==> src/rtl/encode42_key.sv <==
// Four raw push-buttons to 2-bit key codes: per-key synchroniser and debounce,
// press-edge detection, priority encode (key[3] highest), one-deep valid/ready output.
module encode42_key #(
  parameter  int DEBOUNCE_CYC = 1_000_000,
  localparam int CNT_W        = $clog2(DEBOUNCE_CYC + 1)
) (
  input  logic       clk,
  input  logic       rst,
  input  logic [3:0] key,
  output logic [3:0] key_state,
  output logic [1:0] code,
  output logic       code_valid,
  input  logic       code_ready,
  output logic       drop
);

  typedef enum logic {
    IDLE = 1'b0,
    HOLD = 1'b1
  } state_e;

  localparam logic [CNT_W-1:0] CNT_LAST = CNT_W'(DEBOUNCE_CYC - 1);

  logic [3:0]            s1_q, s2_q;
  logic [3:0]            key_state_q, key_state_d;
  logic [3:0]            ks_q;
  logic [3:0][CNT_W-1:0] cnt_q, cnt_d;
  logic [1:0]            code_q, code_d;
  logic                  drop_q, drop_d;
  state_e                state_q, state_d;

  logic [3:0] press;
  logic       evt;
  logic       multi;
  logic [1:0] ecode;

  // A level is accepted only after it has differed from the stable level
  // for DEBOUNCE_CYC consecutive cycles; any return to stable restarts the count.
  always_comb begin
    // NOTE: every combinational output gets a default first, so no path can infer a latch.
    key_state_d = key_state_q;
    cnt_d       = cnt_q;
    for (int i = 0; i < 4; i++) begin
      if (s2_q[i] == key_state_q[i]) begin
        cnt_d[i] = '0;
      end else if (cnt_q[i] == CNT_LAST) begin
        key_state_d[i] = s2_q[i];
        cnt_d[i]       = '0;
      end else begin
        cnt_d[i] = cnt_q[i] + 1'b1;
      end
    end
  end

  assign press = key_state_q & ~ks_q;
  assign evt   = |press;
  assign multi = (press & (press - 4'd1)) != 4'd0;

  always_comb begin
    ecode = 2'd0;
    for (int i = 0; i < 4; i++) begin
      if (press[i]) ecode = 2'(i);
    end
  end

  // Output holding register: a press arriving while a stalled code is held is lost.
  always_comb begin
    state_d = state_q;
    code_d  = code_q;
    drop_d  = evt & multi;
    case (state_q)
      IDLE: begin
        if (evt) begin
          code_d  = ecode;
          state_d = HOLD;
        end
      end
      HOLD: begin
        if (code_ready) begin
          if (evt) code_d = ecode;
          else     state_d = IDLE;
        end else if (evt) begin
          drop_d = 1'b1;
        end
      end
      default: state_d = IDLE;
    endcase
  end

  always_ff @(posedge clk) begin
    // NOTE: sequential state uses non-blocking assignments so all flops update from pre-edge values.
    if (rst) begin
      s1_q        <= '0;
      s2_q        <= '0;
      key_state_q <= '0;
      ks_q        <= '0;
      cnt_q       <= '0;
      code_q      <= '0;
      drop_q      <= 1'b0;
      state_q     <= IDLE;
    end else begin
      s1_q        <= key;
      s2_q        <= s1_q;
      key_state_q <= key_state_d;
      ks_q        <= key_state_q;
      cnt_q       <= cnt_d;
      code_q      <= code_d;
      drop_q      <= drop_d;
      state_q     <= state_d;
    end
  end

  assign key_state  = key_state_q;
  assign code       = code_q;
  assign code_valid = (state_q == HOLD);
  assign drop       = drop_q;

endmodule

==> config.mk <==
export PLATFORM = ihp-sg13g2
export DESIGN_NAME = encode42_key
export DESIGN_NICKNAME = d
export VERILOG_FILES = /design/src/rtl/encode42_key.sv
export SDC_FILE = /design/constraint.sdc
export NUM_CORES = 1
export LEC_CHECK = 0
export ABC_AREA = 1
export BUFFER_PORTS_ARGS = -buffer_cell sg13g2_buf_4
export CORE_ASPECT_RATIO = 1.4
export CORE_MARGIN = 35
export CORE_UTILIZATION = 54
export DETAILED_ROUTE_END_ITERATION = 12
export HOLD_SLACK_MARGIN = 0.03
export PLACE_DENSITY_LB_ADDON = 0.3
export SLEW_MARGIN = 20
export SYNTH_ARGS = -nofsm -noshare
export SYNTH_HDL_FRONTEND = slang
export SYNTH_SLANG_ARGS = --single-unit
==> constraint.sdc <==
create_clock -name clk -period 1.4 [get_ports clk]
set_clock_uncertainty 0.1 [all_clocks]
set_input_delay 0.14 -clock clk [delete_from_list [all_inputs] [get_ports clk]]
set_output_delay 0.14 -clock clk [all_outputs]
set_load 0.005 [all_outputs]
After elaboration in Yosys (flattened, before gate mapping)
Cells that the tools add are included.
{"block": "classes", "addsub": 5, "n_eq_ne": 9, "mux": 12, "bitwise": 9, "n_reduce_logical": 10}
{"operator": "20-bit by 1-bit adder with 20-bit output, second input constant", "count": 4}
{"operator": "20-bit equality test, second input constant", "count": 4}
{"operator": "3-bit OR reduction", "count": 4}
{"operator": "4-bit AND", "count": 2}
{"operator": "2-bit two-way mux", "count": 4}
{"operator": "2-bit AND reduction", "count": 4}
{"operator": "1-bit two-way mux", "count": 6}
{"operator": "1-bit inverter", "count": 5}
{"operator": "1-bit equality test", "count": 4}
{"operator": "4-bit inverter", "count": 1}
{"operator": "2-bit one-hot mux with 2 select lines", "count": 1}
{"operator": "4-bit nonzero test", "count": 1}
{"operator": "4-bit OR reduction", "count": 1}
{"operator": "4-bit by 1-bit subtractor with 4-bit output, second input constant", "count": 1}
{"operator": "2-bit inequality test, second input constant", "count": 1}
{"operator": "1-bit one-hot mux with 2 select lines", "count": 1}
{"operator": "1-bit AND", "count": 1}
{"block": "totals", "ff_bits": 100, "input_bits": 7, "out_inout_bits": 8, "elab_cells": 59}

Longest topological paths before layout
Gate-level depths: netlist of the first run.
{"block": "depth", "ltp_word": 9, "mapped_depth": 15, "ltp_nobuf": 15}

Worst setup path before layout of the first run
Ideal clock, no wire load.
{"block": "synth_path", "kind": "reg-to-reg", "start": "reg cnt_q[20] (netlist bit)", "end": "reg cnt_q[37] (netlist bit)", "setup_ns": 0.121, "t_arrival_ns": 1.345, "path_slack_ns": -0.166, "stages_incl_launch_ff": 15, "n_path_buf": 0, "synth_period_minus_slack_ns": 1.566, "path_cell_list": "dfrbpq_1 -> nand2_2 -> nor2b_2 -> nand2_2 -> nor2b_2 -> nand3_1 -> nor2b_2 -> nand2_2 -> nor2_2 -> nand3_1 -> nor3_2 -> nand3_1 -> nor2b_2 -> nor2_1 -> nor2_1"}
{"block": "synth_between", "elab_chain_cells": 2, "elab_cells_between_ends": 3}
{"item": "from (decl)", "line": "27", "rtl": "logic [3:0][CNT_W-1:0] cnt_q, cnt_d;"}
{"item": "from (signal assigned)", "line": "106", "rtl": "cnt_q <= cnt_d;"}
{"item": "branches (longest 2 deep; another with 20-bit by 1-bit adder with 20-bit output)"}
Several ways; the timed one is not identified.
A chain may end at the register's enable or synchronous reset.

Worst setup path in the final report of the first run
{"block": "layout_path", "start": "reg cnt_q[1] (netlist bit)", "end": "reg cnt_q[17] (netlist bit)"}
The elaborated chain is that of the path after synthesis.

==> flow_metrics.py, run 1 <==
metrics = {
    "cts": {
        "htree_levels": 4,
        "clk_root_buffer_cell": "sg13g2_buf_8",
        "cts_tree": "built",
        "worstSkewPairLatency_ns": 0.30,
        "cts.sinks": 100,
        "cts-buffers-inserted": 17,
        "clock_path_buffers": 2,
        "clk_transition_reported_paths_ns": 0.03,
    },
    "yosys": {
        "synthesis.instances": 525,
        "most_instantiated_flip_flop_cell_in_the_synthesis_netlist": "sg13g2_dfrbpq_1",
        "synth.lib_cells_used.distinct": 24,
        "cell_taking_the_most_area_after_synthesis": "sg13g2_dfrbpq_1",
        "syn_area_per_cell_um2": 15.9,
        "yosysWarnings": 1,
        "post_synth_most_frequent_cells": "sg13g2_dfrbpq_1 (100), sg13g2_nor2_1 (98), sg13g2_inv_1 (83)",
        "post_synth_main_area_contributors": "sg13g2_dfrbpq_1 (59%), sg13g2_nor2_1 (8.5%), sg13g2_nor3_1 (7.4%)",
        "syn-cell-area_mm2": 0.00837,
        "ys_ff_latch": 100,
        "synth_top_cell_area_share_pct": 58.5,
        "yosysMostFrequentCell": "sg13g2_dfrbpq_1",
        "synth.yosys.seq_area_share_pct": 58.5,
    },
    "sta": {
        "report.final.setup_viol": 32,
        "setup_slack_ns": -0.282,
        "finalHoldWorstSlack_ns": 0.149,
        "drv_fanout": 1,
        "timing_max_transition_violations_final": 0,
        "max_freq_mhz": 594,
        "final_period_minus_worst_setup_slack_ns": 1.68,
        "hold_viol_final": 0,
        "period_share_pct": 120,
        "rsz_0062_raised_after_global_routing": "true",
        "relSlewSlack_pct": 92.4,
        "transition_time_at_the_pin_with_the_least_slew_margin_ns": 0.190,
    },
    "placed_design": {
        "gp_congestion": 0.486,
        "dp_hpwl_um": 9070,
        "io_buffer_count": 14,
        "dp.cells": 715,
        "dp_slack_ns": -0.187,
        "dpl_cell_area_mm2": 0.00990,
    },
    "worst_setup_path": {
        "crit_path_start": "cnt_q[1]",
        "worst_endpoint_data_arrival_time_ns": 1.76,
        "critical_path.endpoint_type": "flop",
        "critPathMostFrequentCell": "sg13g2_nor3_2",
        "cpLargestDelayFamily": "simple AND/OR/NAND/NOR gates",
        "worstPathRequired_ns": 1.48,
        "crit-reg2reg-launch": "cnt_q[1]",
        "slowest_delay_ns": 0.20,
        "path_max_fanout": 3,
        "worstPathCellList": "buf_2 > nand2_2 > nor3_2 > nand4_1 > nor3_2 > nand4_1 > nor3_2 > nand3_1 > buf_4 > nor2_2 > nor2_1 > nor2_2",
        "cp_num_buf_inv": 2,
        "timing.critical_path.from_type": "flop",
        "setup.worst_path.class": "flop to flop",
        "critical_path.slowest_cell": "sg13g2_nand4_1",
    },
    "route": {
        "wl_um": 15000,
        "via_count": 4163,
        "first_pass_iters": 4,
        "final_antenna_net_count": 0,
        "drc": 0,
        "viasPerCell": 5.08,
        "detailedRoute.firstIterationViolations": 237,
        "wl_per_cell_um": 18.3,
    },
    "floorplan": {
        "nWellTaps": 0,
        "fp.dieArea_mm2": 0.0381,
        "design.portCount": 15,
        "die-width_um": 175,
        "start_util_pct": 55.5,
        "die-height_um": 217,
        "fp.coreArea_mm2": 0.0151,
        "num_rows": 38,
    },
    "flow_run": {
        "maxCapViolCount": 0,
    },
    "final_layout": {
        "area.growth.synth_to_final_pct": 43.2,
        "nNetsFinal": 813,
        "multiInputGateArea_mm2": 0.00339,
        "antenna_cells": 0,
        "layoutNonFillerInstCount": 819,
        "drive_gt1_share_pct": 25.5,
        "ff_latch_area_mm2": 0.00492,
        "fill_cells": 597,
        "stdcell_area_mm2": 0.0120,
    },
    "global_route": {
        "gr-usage-all-layers_pct": 5.18,
        "globalRouteOverflowTotal": 0,
        "grt_pass1_vias": 4184,
        "grt_first_pass_wirelength_um": 24000,
        "antenna_violations_before_repair": 0,
        "grt_max_degree": 17,
    },
    "hold_path": {
        "holdCritPathClass": "flop to flop",
        "min_from": "s1_q[1]",
    },
    "power": {
        "cellLeakagePower_nw": 275,
        "vdd_ir_drop_max_v": 0.00818,
        "switching_share_pct": 14.0,
        "cellPowerDensity_mw_per_mm2": 551,
        "power_switching_uw": 929,
        "clkPwrFrac_pct": 39.6,
        "power.combinational.fraction_pct": 1.6,
        "power_report.internal_total_mw": 5.68,
        "pwr-share-seq_pct": 58.8,
    },
    "run_status": {
        "violations_in_the_final_reports": "max-fanout violations, negative setup slack",
        "outcome": "finished with violations",
    },
}
-- metrics by stage --
step / power [mW] / TNS (ns) / utilization (%)
floorplan: 3.97 / -1.96 / -
global placement: 3.99 / -1.51 / 65.5
detailed placement: 3.99 / -2.86 / 65.5
CTS: 6.62 / -3.37 / 75.9
global route: 6.77 / -10.81 / 79.4
finish: 6.61 / -5.40 / 79.4
-- power by group through the flow --
stage / clock [mW] / sequential (mW) / combinational [mW]
6_report: 2.62 / 3.89 / 0.107
2_1_floorplan: 0 / 3.92 / 0.0514
3_5_place_dp: 0 / 3.92 / 0.0738
3_3_place_gp: 0 / 3.92 / 0.0730
5_1_grt: 2.76 / 3.88 / 0.120
4_1_cts: 2.65 / 3.89 / 0.0892
-- routing by layer --
layer   GRT usage, %  part of all wire [%]  routed length [um]  vias to the layer above
Metal1             -                     -                   -                     2257
Metal2          14.2                    61                9120                     1807
Metal3          7.10                    35                5300                       97
Metal4         0.193                   3.7                 558                        2
Metal5             0                 0.040                   6                        -
-- worst reg2reg max path, delay by kind of cell, from the launching register on --
kind,cells,stage delay [ns]
buf+inv,2,0.19
simple gates,10,1.09
flops,1,0.19
-- final cells by class --
cell class | instances | share of cell area, %
Multi-Input combinational cell | 335 | 28.2
Timing Repair Buffer | 169 | 13.6
Inverter | 83 | 4.18
Clock buffer | 20 | 6.43
Tie cell | 100 | 6.05
Sequential cell | 100 | 41.0
Clock inverter | 12 | 0.545
-- registers in the layout, summed over array words and instances, names as in the netlist --
name and cells:
cnt_q 80, key_state 4, ks_q 4, s1_q 4
code_valid 1, drop 1, s2_q 4, code 2
-- layout by cell type (no fill, tap or decap), types with 5 or more instances in the layout --
cell type	netlist	routed
sg13g2_inv_2	0	21
sg13g2_nor2_1	98	73
sg13g2_a21oi_1	22	18
sg13g2_buf_8	0	11
sg13g2_buf_2	0	20
sg13g2_nor3_2	9	37
sg13g2_nor3_1	68	40
sg13g2_nor2_2	4	29
sg13g2_nor4_1	7	5
sg13g2_dfrbpq_1	100	91
sg13g2_nand4_1	10	10
sg13g2_nand2_2	8	25
sg13g2_nand2_1	42	25
sg13g2_buf_1	6	116
sg13g2_buf_4	0	18
sg13g2_nor2b_2	8	11
sg13g2_nor2b_1	21	18
sg13g2_nand3_1	15	15
sg13g2_dlygate4sd3_1	0	8
sg13g2_buf_16	0	16
sg13g2_tiehi	1	100
sg13g2_o21ai_1	14	14
sg13g2_inv_1	83	72
sg13g2_dfrbpq_2	0	9
-- cell families (layout without fill, tap and decap cells) --
logic type / Yosys count / count (layout) / share of synthesized area, %
AO/OA/AOI/OAI: 38 / 38 / 4.18
flip-flops: 100 / 100 / 58.5
other: 1 / 100 / 0.0867
buffers and inverters: 89 / 284 / 5.92
AND/OR/NAND/NOR: 297 / 297 / 31.3
-- final timing paths --
check	to	slack, ns	cells past startpoint
worst max-delay path	cnt_q[17]	-0.28	12
worst min-delay path	s2_q[1]	0.15	1
worst max register to register	cnt_q[17]	-0.28	12
worst min register to register	s2_q[1]	0.15	1
-- repair_timing --
item                                   in CTS  in global routing
hold buffers                                8                  0
setup endpoints to repair                  39                 79
setup buffers                              78                 37
endpoints found under the hold margin      11                  0
resized for setup                          28                122
pin swaps                                  10                 39
(Power assumes the default switching activity.)
==> inputs of run 2 (changes only) <==
--- a/config.mk
+++ b/config.mk
@@ -17,3 +17,4 @@
 export SYNTH_ARGS = -nofsm -noshare
 export SYNTH_HDL_FRONTEND = slang
 export SYNTH_SLANG_ARGS = --single-unit
+export TNS_END_PERCENT = 1
==> run 2 against run 1 <==
Global-route usage decreased by 0.79 points. Power shrank 0.93%. Largest power group unchanged. Hold slack got worse by 0.087 ns. First-iteration DRC count decreased by 17%. Sequential cell count unchanged. The run still ends with max-fanout violations, negative setup slack unresolved. Cell count decreased by 7.7%. Routed wire length fell by 18%. Sequential share of layout area rose by 3.9 points. Critical path depth up 4. Core utilization shrank 7.0 points.
==> flow_metrics.py, run 2 (synthesis gave the netlist of run 1 again) <==
metrics = {
    "cts": {
        "cts-buffers-inserted": 17,
        "htree_levels": 4,
        "clk_transition_reported_paths_ns": 0.03,
        "clk_root_buffer_cell": "sg13g2_buf_8",
        "cts.sinks": 100,
        "worstSkewPairLatency_ns": 0.30,
        "clock_path_buffers": 2,
        "cts_tree": "built",
    },
    "sta": {
        "hold_viol_final": 0,
        "drv_fanout": 1,
        "period_share_pct": 114,
        "finalHoldWorstSlack_ns": 0.0614,
        "rsz_0062_raised_after_global_routing": "true",
        "final_period_minus_worst_setup_slack_ns": 1.60,
        "fin_setup_tns_ns": -2.76,
        "relSlewSlack_pct": 91.8,
        "setup_slack_ns": -0.195,
        "timing_max_transition_violations_final": 0,
        "max_freq_mhz": 627,
        "transition_time_at_the_pin_with_the_least_slew_margin_ns": 0.206,
        "report.final.setup_viol": 25,
    },
    "power": {
        "power.total_mw": 6.55,
        "cellLeakagePower_nw": 319,
        "vdd_ir_drop_max_v": 0.0362,
        "cellPowerDensity_mw_per_mm2": 599,
    },
    "worst_setup_path": {
        "regToRegSetupSlack_ns": -0.20,
        "ff2ff_path_depth": 16,
        "critical_path.endpoint_type": "flop",
        "worst_endpoint_data_arrival_time_ns": 1.66,
        "timing.critical_path.from_type": "flop",
        "crit-reg2reg-capture": "cnt_q[55]",
        "crit-reg2reg-launch": "cnt_q[40]",
        "critical_path.slowest_cell": "sg13g2_dfrbpq_2",
        "worstPathRequired_ns": 1.46,
        "setup.worst_path.end": "cnt_q[55]",
        "setup.worst_path.class": "flop to flop",
        "slowest_delay_ns": 0.19,
        "crit_path_start": "cnt_q[40]",
        "worstPathCellList": "nand2_2 > nor2b_2 > nand2_2 > nor2b_2 > nand2_2 > nor2b_2 > nand2_2 > nor2_2 > nand4_1 > nor2b_2 > nand3_1 > buf_1 > buf_1 > inv_1 > nor2_1 > nor3_1",
        "path_max_fanout": 2,
    },
    "flow_run": {
        "maxCapViolCount": 0,
    },
    "global_route": {
        "grt_first_pass_wirelength_um": 20100,
        "globalRouteOverflowTotal": 0,
        "grt_max_degree": 17,
        "antenna_violations_before_repair": 0,
        "grt_pass1_vias": 3598,
        "gr-usage-all-layers_pct": 4.39,
    },
    "final_layout": {
        "layout.cells.most_common": "sg13g2_tiehi",
        "largest_register": "cnt_q",
        "nNetsFinal": 753,
        "area.growth.synth_to_final_pct": 30.6,
        "fill_cells": 701,
        "layout.core_utilization_pct": 72.4,
        "ff_latch_area_mm2": 0.00491,
        "multiInputGateArea_mm2": 0.00305,
        "antenna_cells": 0,
        "drive_gt1_share_pct": 12.8,
        "number_of_flip_flops_in_the_largest_register": 80,
        "final_cell_mix": "sg13g2_tiehi (100), sg13g2_dfrbpq_1 (96), sg13g2_nor2_1 (95)",
    },
    "route": {
        "wl_per_cell_um": 16.2,
        "wl_um": 12200,
        "via_count": 3703,
        "first_pass_iters": 5,
        "routed-wl-metal3_um": 4760,
        "viasPerCell": 4.90,
        "wl_metal2_um": 7250,
        "route.metal4.wl_um": 228,
        "drc": 0,
        "detailedRoute.firstIterationViolations": 196,
        "final_antenna_net_count": 0,
    },
    "placed_design": {
        "gp_congestion": 0.484,
        "io_buffer_count": 14,
        "dp_hpwl_um": 9140,
    },
    "run_status": {
        "violations_in_the_final_reports": "max-fanout violations, negative setup slack",
        "outcome": "finished with violations",
    },
    "floorplan": {
        "fp.dieArea_mm2": 0.0381,
        "fp.coreArea_mm2": 0.0151,
        "die-height_um": 217,
        "start_util_pct": 55.5,
        "design.portCount": 15,
        "num_rows": 38,
        "die-width_um": 175,
        "nWellTaps": 0,
    },
    "hold_path": {
        "holdCritPathClass": "primary input to flop",
    },
}
run 2: changes by cell type in the layout (fill, tap and decap cells not counted), moves of 16 or more:
cell / change
sg13g2_nand2_2: -16
sg13g2_inv_2: -17
sg13g2_nor2_2: -22
sg13g2_nor3_1: +23
sg13g2_inv_1: +19
sg13g2_buf_1: -39
sg13g2_nand2_1: +16
sg13g2_nor3_2: -23
sg13g2_nor2_1: +22
run 2: worst min path at each step:
stage	start	to	slack, ns	cells past startpoint
after floorplan	key[0]	s1_q[0]	0.13	1
after global placement	s1_q[2]	s2_q[2]	0.15	1
after detailed placement	s1_q[2]	s2_q[2]	0.15	1
after CTS	rst	s1_q[2]	0.05	3
after global routing	rst	s1_q[0]	0.06	3
final	rst	s1_q[2]	0.06	3
run 2: power breakdown:
part | internal [mW] | switching [mW]
logic | 0.0317 | 0.0582
registers | 3.88 | 0.00374
clock network | 1.74 | 0.842
total | 5.65 | 0.904
run 2: cell type report:
cell class	instances	share of cell area, %
timing repair buffer	109	8.94
tie	100	6.64
inverter	83	4.20
sequential	100	44.9
clock inverter	12	0.597
clock buffer	17	6.85
multi-input combinational	335	27.9
run 2: layer usage:
metal	part of all wire [%]	track usage, %
Metal3	39	6.38
Metal4	1.9	0
Metal2	59	11.7
Metal5	0	0
run 2: critical path: cells and delay by family (launching register included):
kind	cells	cell delay, ns
and+or+nand+nor	13	0.96
DFF	1	0.19
buffers and inverters	3	0.22
run 2: metrics by stage:
stage / area, um^2 / worst slack [ns] / std cells
2_1_floorplan: 9090 / -0.166 / 624
3_3_place_gp: 9890 / -0.108 / 718
3_5_place_dp: 9890 / -0.177 / 718
4_1_cts: 10900 / -0.190 / 755
5_1_grt: 10900 / -0.380 / 756
6_report: 10900 / -0.195 / 756
run 2: timing repair:
action | in CTS | in global routing
pin swaps | 2 | 4
hold endpoints to repair | 6 | 0
resized for setup | 13 | 20
setup endpoints to repair | 45 | 79
hold buffers | 5 | 0
setup buffers | 3 | 1
cloned | 0 | 0
==> inputs of run 3 (changes only) <==
--- a/config.mk
+++ b/config.mk
@@ -7,9 +7,9 @@
 export LEC_CHECK = 0
 export ABC_AREA = 1
 export BUFFER_PORTS_ARGS = -buffer_cell sg13g2_buf_4
-export CORE_ASPECT_RATIO = 1.4
+export CORE_ASPECT_RATIO = 1.1
 export CORE_MARGIN = 35
-export CORE_UTILIZATION = 54
+export CORE_UTILIZATION = 50
 export DETAILED_ROUTE_END_ITERATION = 12
 export HOLD_SLACK_MARGIN = 0.03
 export PLACE_DENSITY_LB_ADDON = 0.3
==> run 3 against run 2 <==
Critical path type unchanged. Core utilization decreased by 7.7 points. Highest routed layer is now Metal5. Critical path depth decreased by 1. Clock power decreased by 39%. Worst setup slack got worse by 0.0042 ns. The flow still finishes with violations (max-fanout violations, negative setup slack). Clock-buffer cell count unchanged. Non-clock buffer count decreased by 4. Sequential power about the same. Sequential share of layout area increased by 1.8 points. Global-route usage decreased by 0.28 points. Hold slack improved by 0.098 ns.
==> flow_metrics.py, run 3 (synthesis gave the netlist of run 1 again) <==
metrics = {
    "run_status": {
        "outcome": "finished with violations",
        "violations_in_the_final_reports": "max-fanout violations, negative setup slack",
    },
    "floorplan": {
        "fp.coreArea_mm2": 0.0163,
        "die-height_um": 206,
        "start_util_pct": 51.5,
        "num_rows": 35,
        "fp.dieArea_mm2": 0.0398,
        "design.portCount": 15,
        "nWellTaps": 0,
        "die-width_um": 193,
    },
    "placed_design": {
        "dp_hpwl_um": 8860,
        "dpl_cell_area_mm2": 0.00986,
        "io_buffer_count": 14,
        "gp_congestion": 0.484,
        "dp_slack_ns": -0.185,
    },
    "worst_setup_path": {
        "critical_path.endpoint_type": "flop",
        "ff2ff_path_depth": 15,
        "worstPathRequired_ns": 1.53,
        "path_max_fanout": 7,
        "regToRegSetupSlack_ns": -0.20,
        "timing.critical_path.from_type": "flop",
        "crit-reg2reg-capture": "cnt_q[58]",
        "setup.worst_path.class": "flop to flop",
        "crit-reg2reg-launch": "cnt_q[40]",
        "worst_endpoint_data_arrival_time_ns": 1.72,
    },
    "route": {
        "wl_um": 11600,
        "final_antenna_net_count": 0,
        "detailedRoute.firstIterationViolations": 149,
        "viasPerCell": 4.86,
        "first_pass_iters": 4,
        "via_count": 3652,
        "wl_per_cell_um": 15.4,
        "drc": 0,
    },
    "sta": {
        "relSlewSlack_pct": 91.8,
        "timing_max_transition_violations_final": 0,
        "report.final.setup_viol": 23,
        "rsz_0062_raised_after_global_routing": "true",
        "hold_viol_final": 0,
        "setup_slack_ns": -0.199,
        "max_freq_mhz": 625,
        "period_share_pct": 114,
        "drv_fanout": 1,
        "final_period_minus_worst_setup_slack_ns": 1.60,
        "transition_time_at_the_pin_with_the_least_slew_margin_ns": 0.206,
    },
    "power": {
        "cellLeakagePower_nw": 402,
        "cellPowerDensity_mw_per_mm2": 527,
        "vdd_ir_drop_max_v": 0.00535,
    },
    "global_route": {
        "globalRouteOverflowTotal": 0,
        "grt_first_pass_wirelength_um": 19900,
        "grt_max_degree": 17,
        "gr-usage-all-layers_pct": 4.11,
        "grt_pass1_vias": 3672,
        "antenna_violations_before_repair": 0,
    },
    "hold_path": {
        "holdCritPathClass": "flop to flop",
        "cells_on_worst_hold_path": 1,
        "min_from": "s1_q[2]",
        "worst_hold_path_endpoint": "s2_q[2]",
    },
    "cts": {
        "cts-buffers-inserted": 17,
        "cts.sinks": 100,
        "clock_path_buffers": 2,
        "htree_levels": 4,
        "clk_transition_reported_paths_ns": 0.04,
        "clk_root_buffer_cell": "sg13g2_buf_4",
        "cts_tree": "built",
        "worstSkewPairLatency_ns": 0.34,
    },
    "final_layout": {
        "multiInputGateArea_mm2": 0.00303,
        "area.growth.synth_to_final_pct": 25.7,
        "final_cell_mix": "sg13g2_tiehi (100), sg13g2_dfrbpq_1 (96), sg13g2_nor2_1 (94)",
        "stdcell_area_mm2": 0.0105,
        "largest_register": "cnt_q",
        "nNetsFinal": 749,
        "drive_gt1_share_pct": 12.2,
        "number_of_flip_flops_in_the_largest_register": 80,
        "antenna_cells": 0,
        "fill_cells": 838,
        "ff_latch_area_mm2": 0.00491,
        "layout.cells.most_common": "sg13g2_tiehi",
    },
    "flow_run": {
        "maxCapViolCount": 0,
    },
}
==> run 3: report_power, final <==
part / switching (mW) / internal, mW
clock: 0.695 / 0.888
sequential: 0.00373 / 3.87
combinational: 0.0566 / 0.0330
==> run 3: layer usage <==
metal	track usage, %	up-vias	wire length (um)
Metal1	-	2121	-
Metal3	6.31	33	4560
Metal4	0	2	147
Metal2	10.5	1496	6830
Metal5	0	-	16
==> run 3: what timing repair did <==
item,CTS,global route
endpoints found under the hold margin,14,0
resized for setup,7,21
hold buffers,6,0
setup buffers,0,2
pin swaps,1,4
endpoints found under the setup margin,31,77
==> run 3: worst max path at each step <==
stage                      to  cells past startpoint  slack [ns]      start
CTS                 cnt_q[36]                     14       -0.19  cnt_q[21]
floorplan           cnt_q[37]                     14       -0.17  cnt_q[20]
global placement    cnt_q[37]                     14       -0.11  cnt_q[21]
global route        cnt_q[37]                     14       -0.35  cnt_q[21]
finish              cnt_q[58]                     15       -0.20  cnt_q[40]
detailed placement  cnt_q[37]                     13       -0.18  cnt_q[21]
==> run 3: final cells by class <==
class                   count  area share (%)
clock inverters            12           0.621
tie cells                 100            6.90
clock buffers              17            3.72
inverters                  83            4.34
repair buffers            105            9.00
multi-input cells         335            28.8
flip-flops and latches    100            46.6
==> run 3: per-stage QoR <==
step	setup TNS, ns	util, %	std cells	hold slack, ns	total power, mW
finish	-2.52	64.7	752	0.159	5.55
global route	-7.85	64.7	752	0.168	5.71
CTS	-2.65	64.2	750	0.161	5.59
detailed placement	-2.62	60.6	715	0.151	3.99
global placement	-1.37	60.6	715	0.151	3.99
floorplan	-2.06	-	624	0.130	3.97
==> run 3: worst max-delay path, cell delays in order, from the launching register on <==
cell and delay, ns:
sg13g2_dfrbpq_2 0.19, sg13g2_nand2_2 0.06, sg13g2_nor2b_2 0.06, sg13g2_nand2_2 0.06
sg13g2_nor2b_2 0.06, sg13g2_nand2_2 0.06, sg13g2_nor2b_2 0.07, sg13g2_nand2_2 0.06
sg13g2_nor2_2 0.06, sg13g2_nand4_1 0.15, sg13g2_nor2b_2 0.08, sg13g2_nand3_1 0.14
sg13g2_nor2_2 0.18, sg13g2_nand2_1 0.09, sg13g2_nand2_1 0.05, sg13g2_nor2_1 0.03
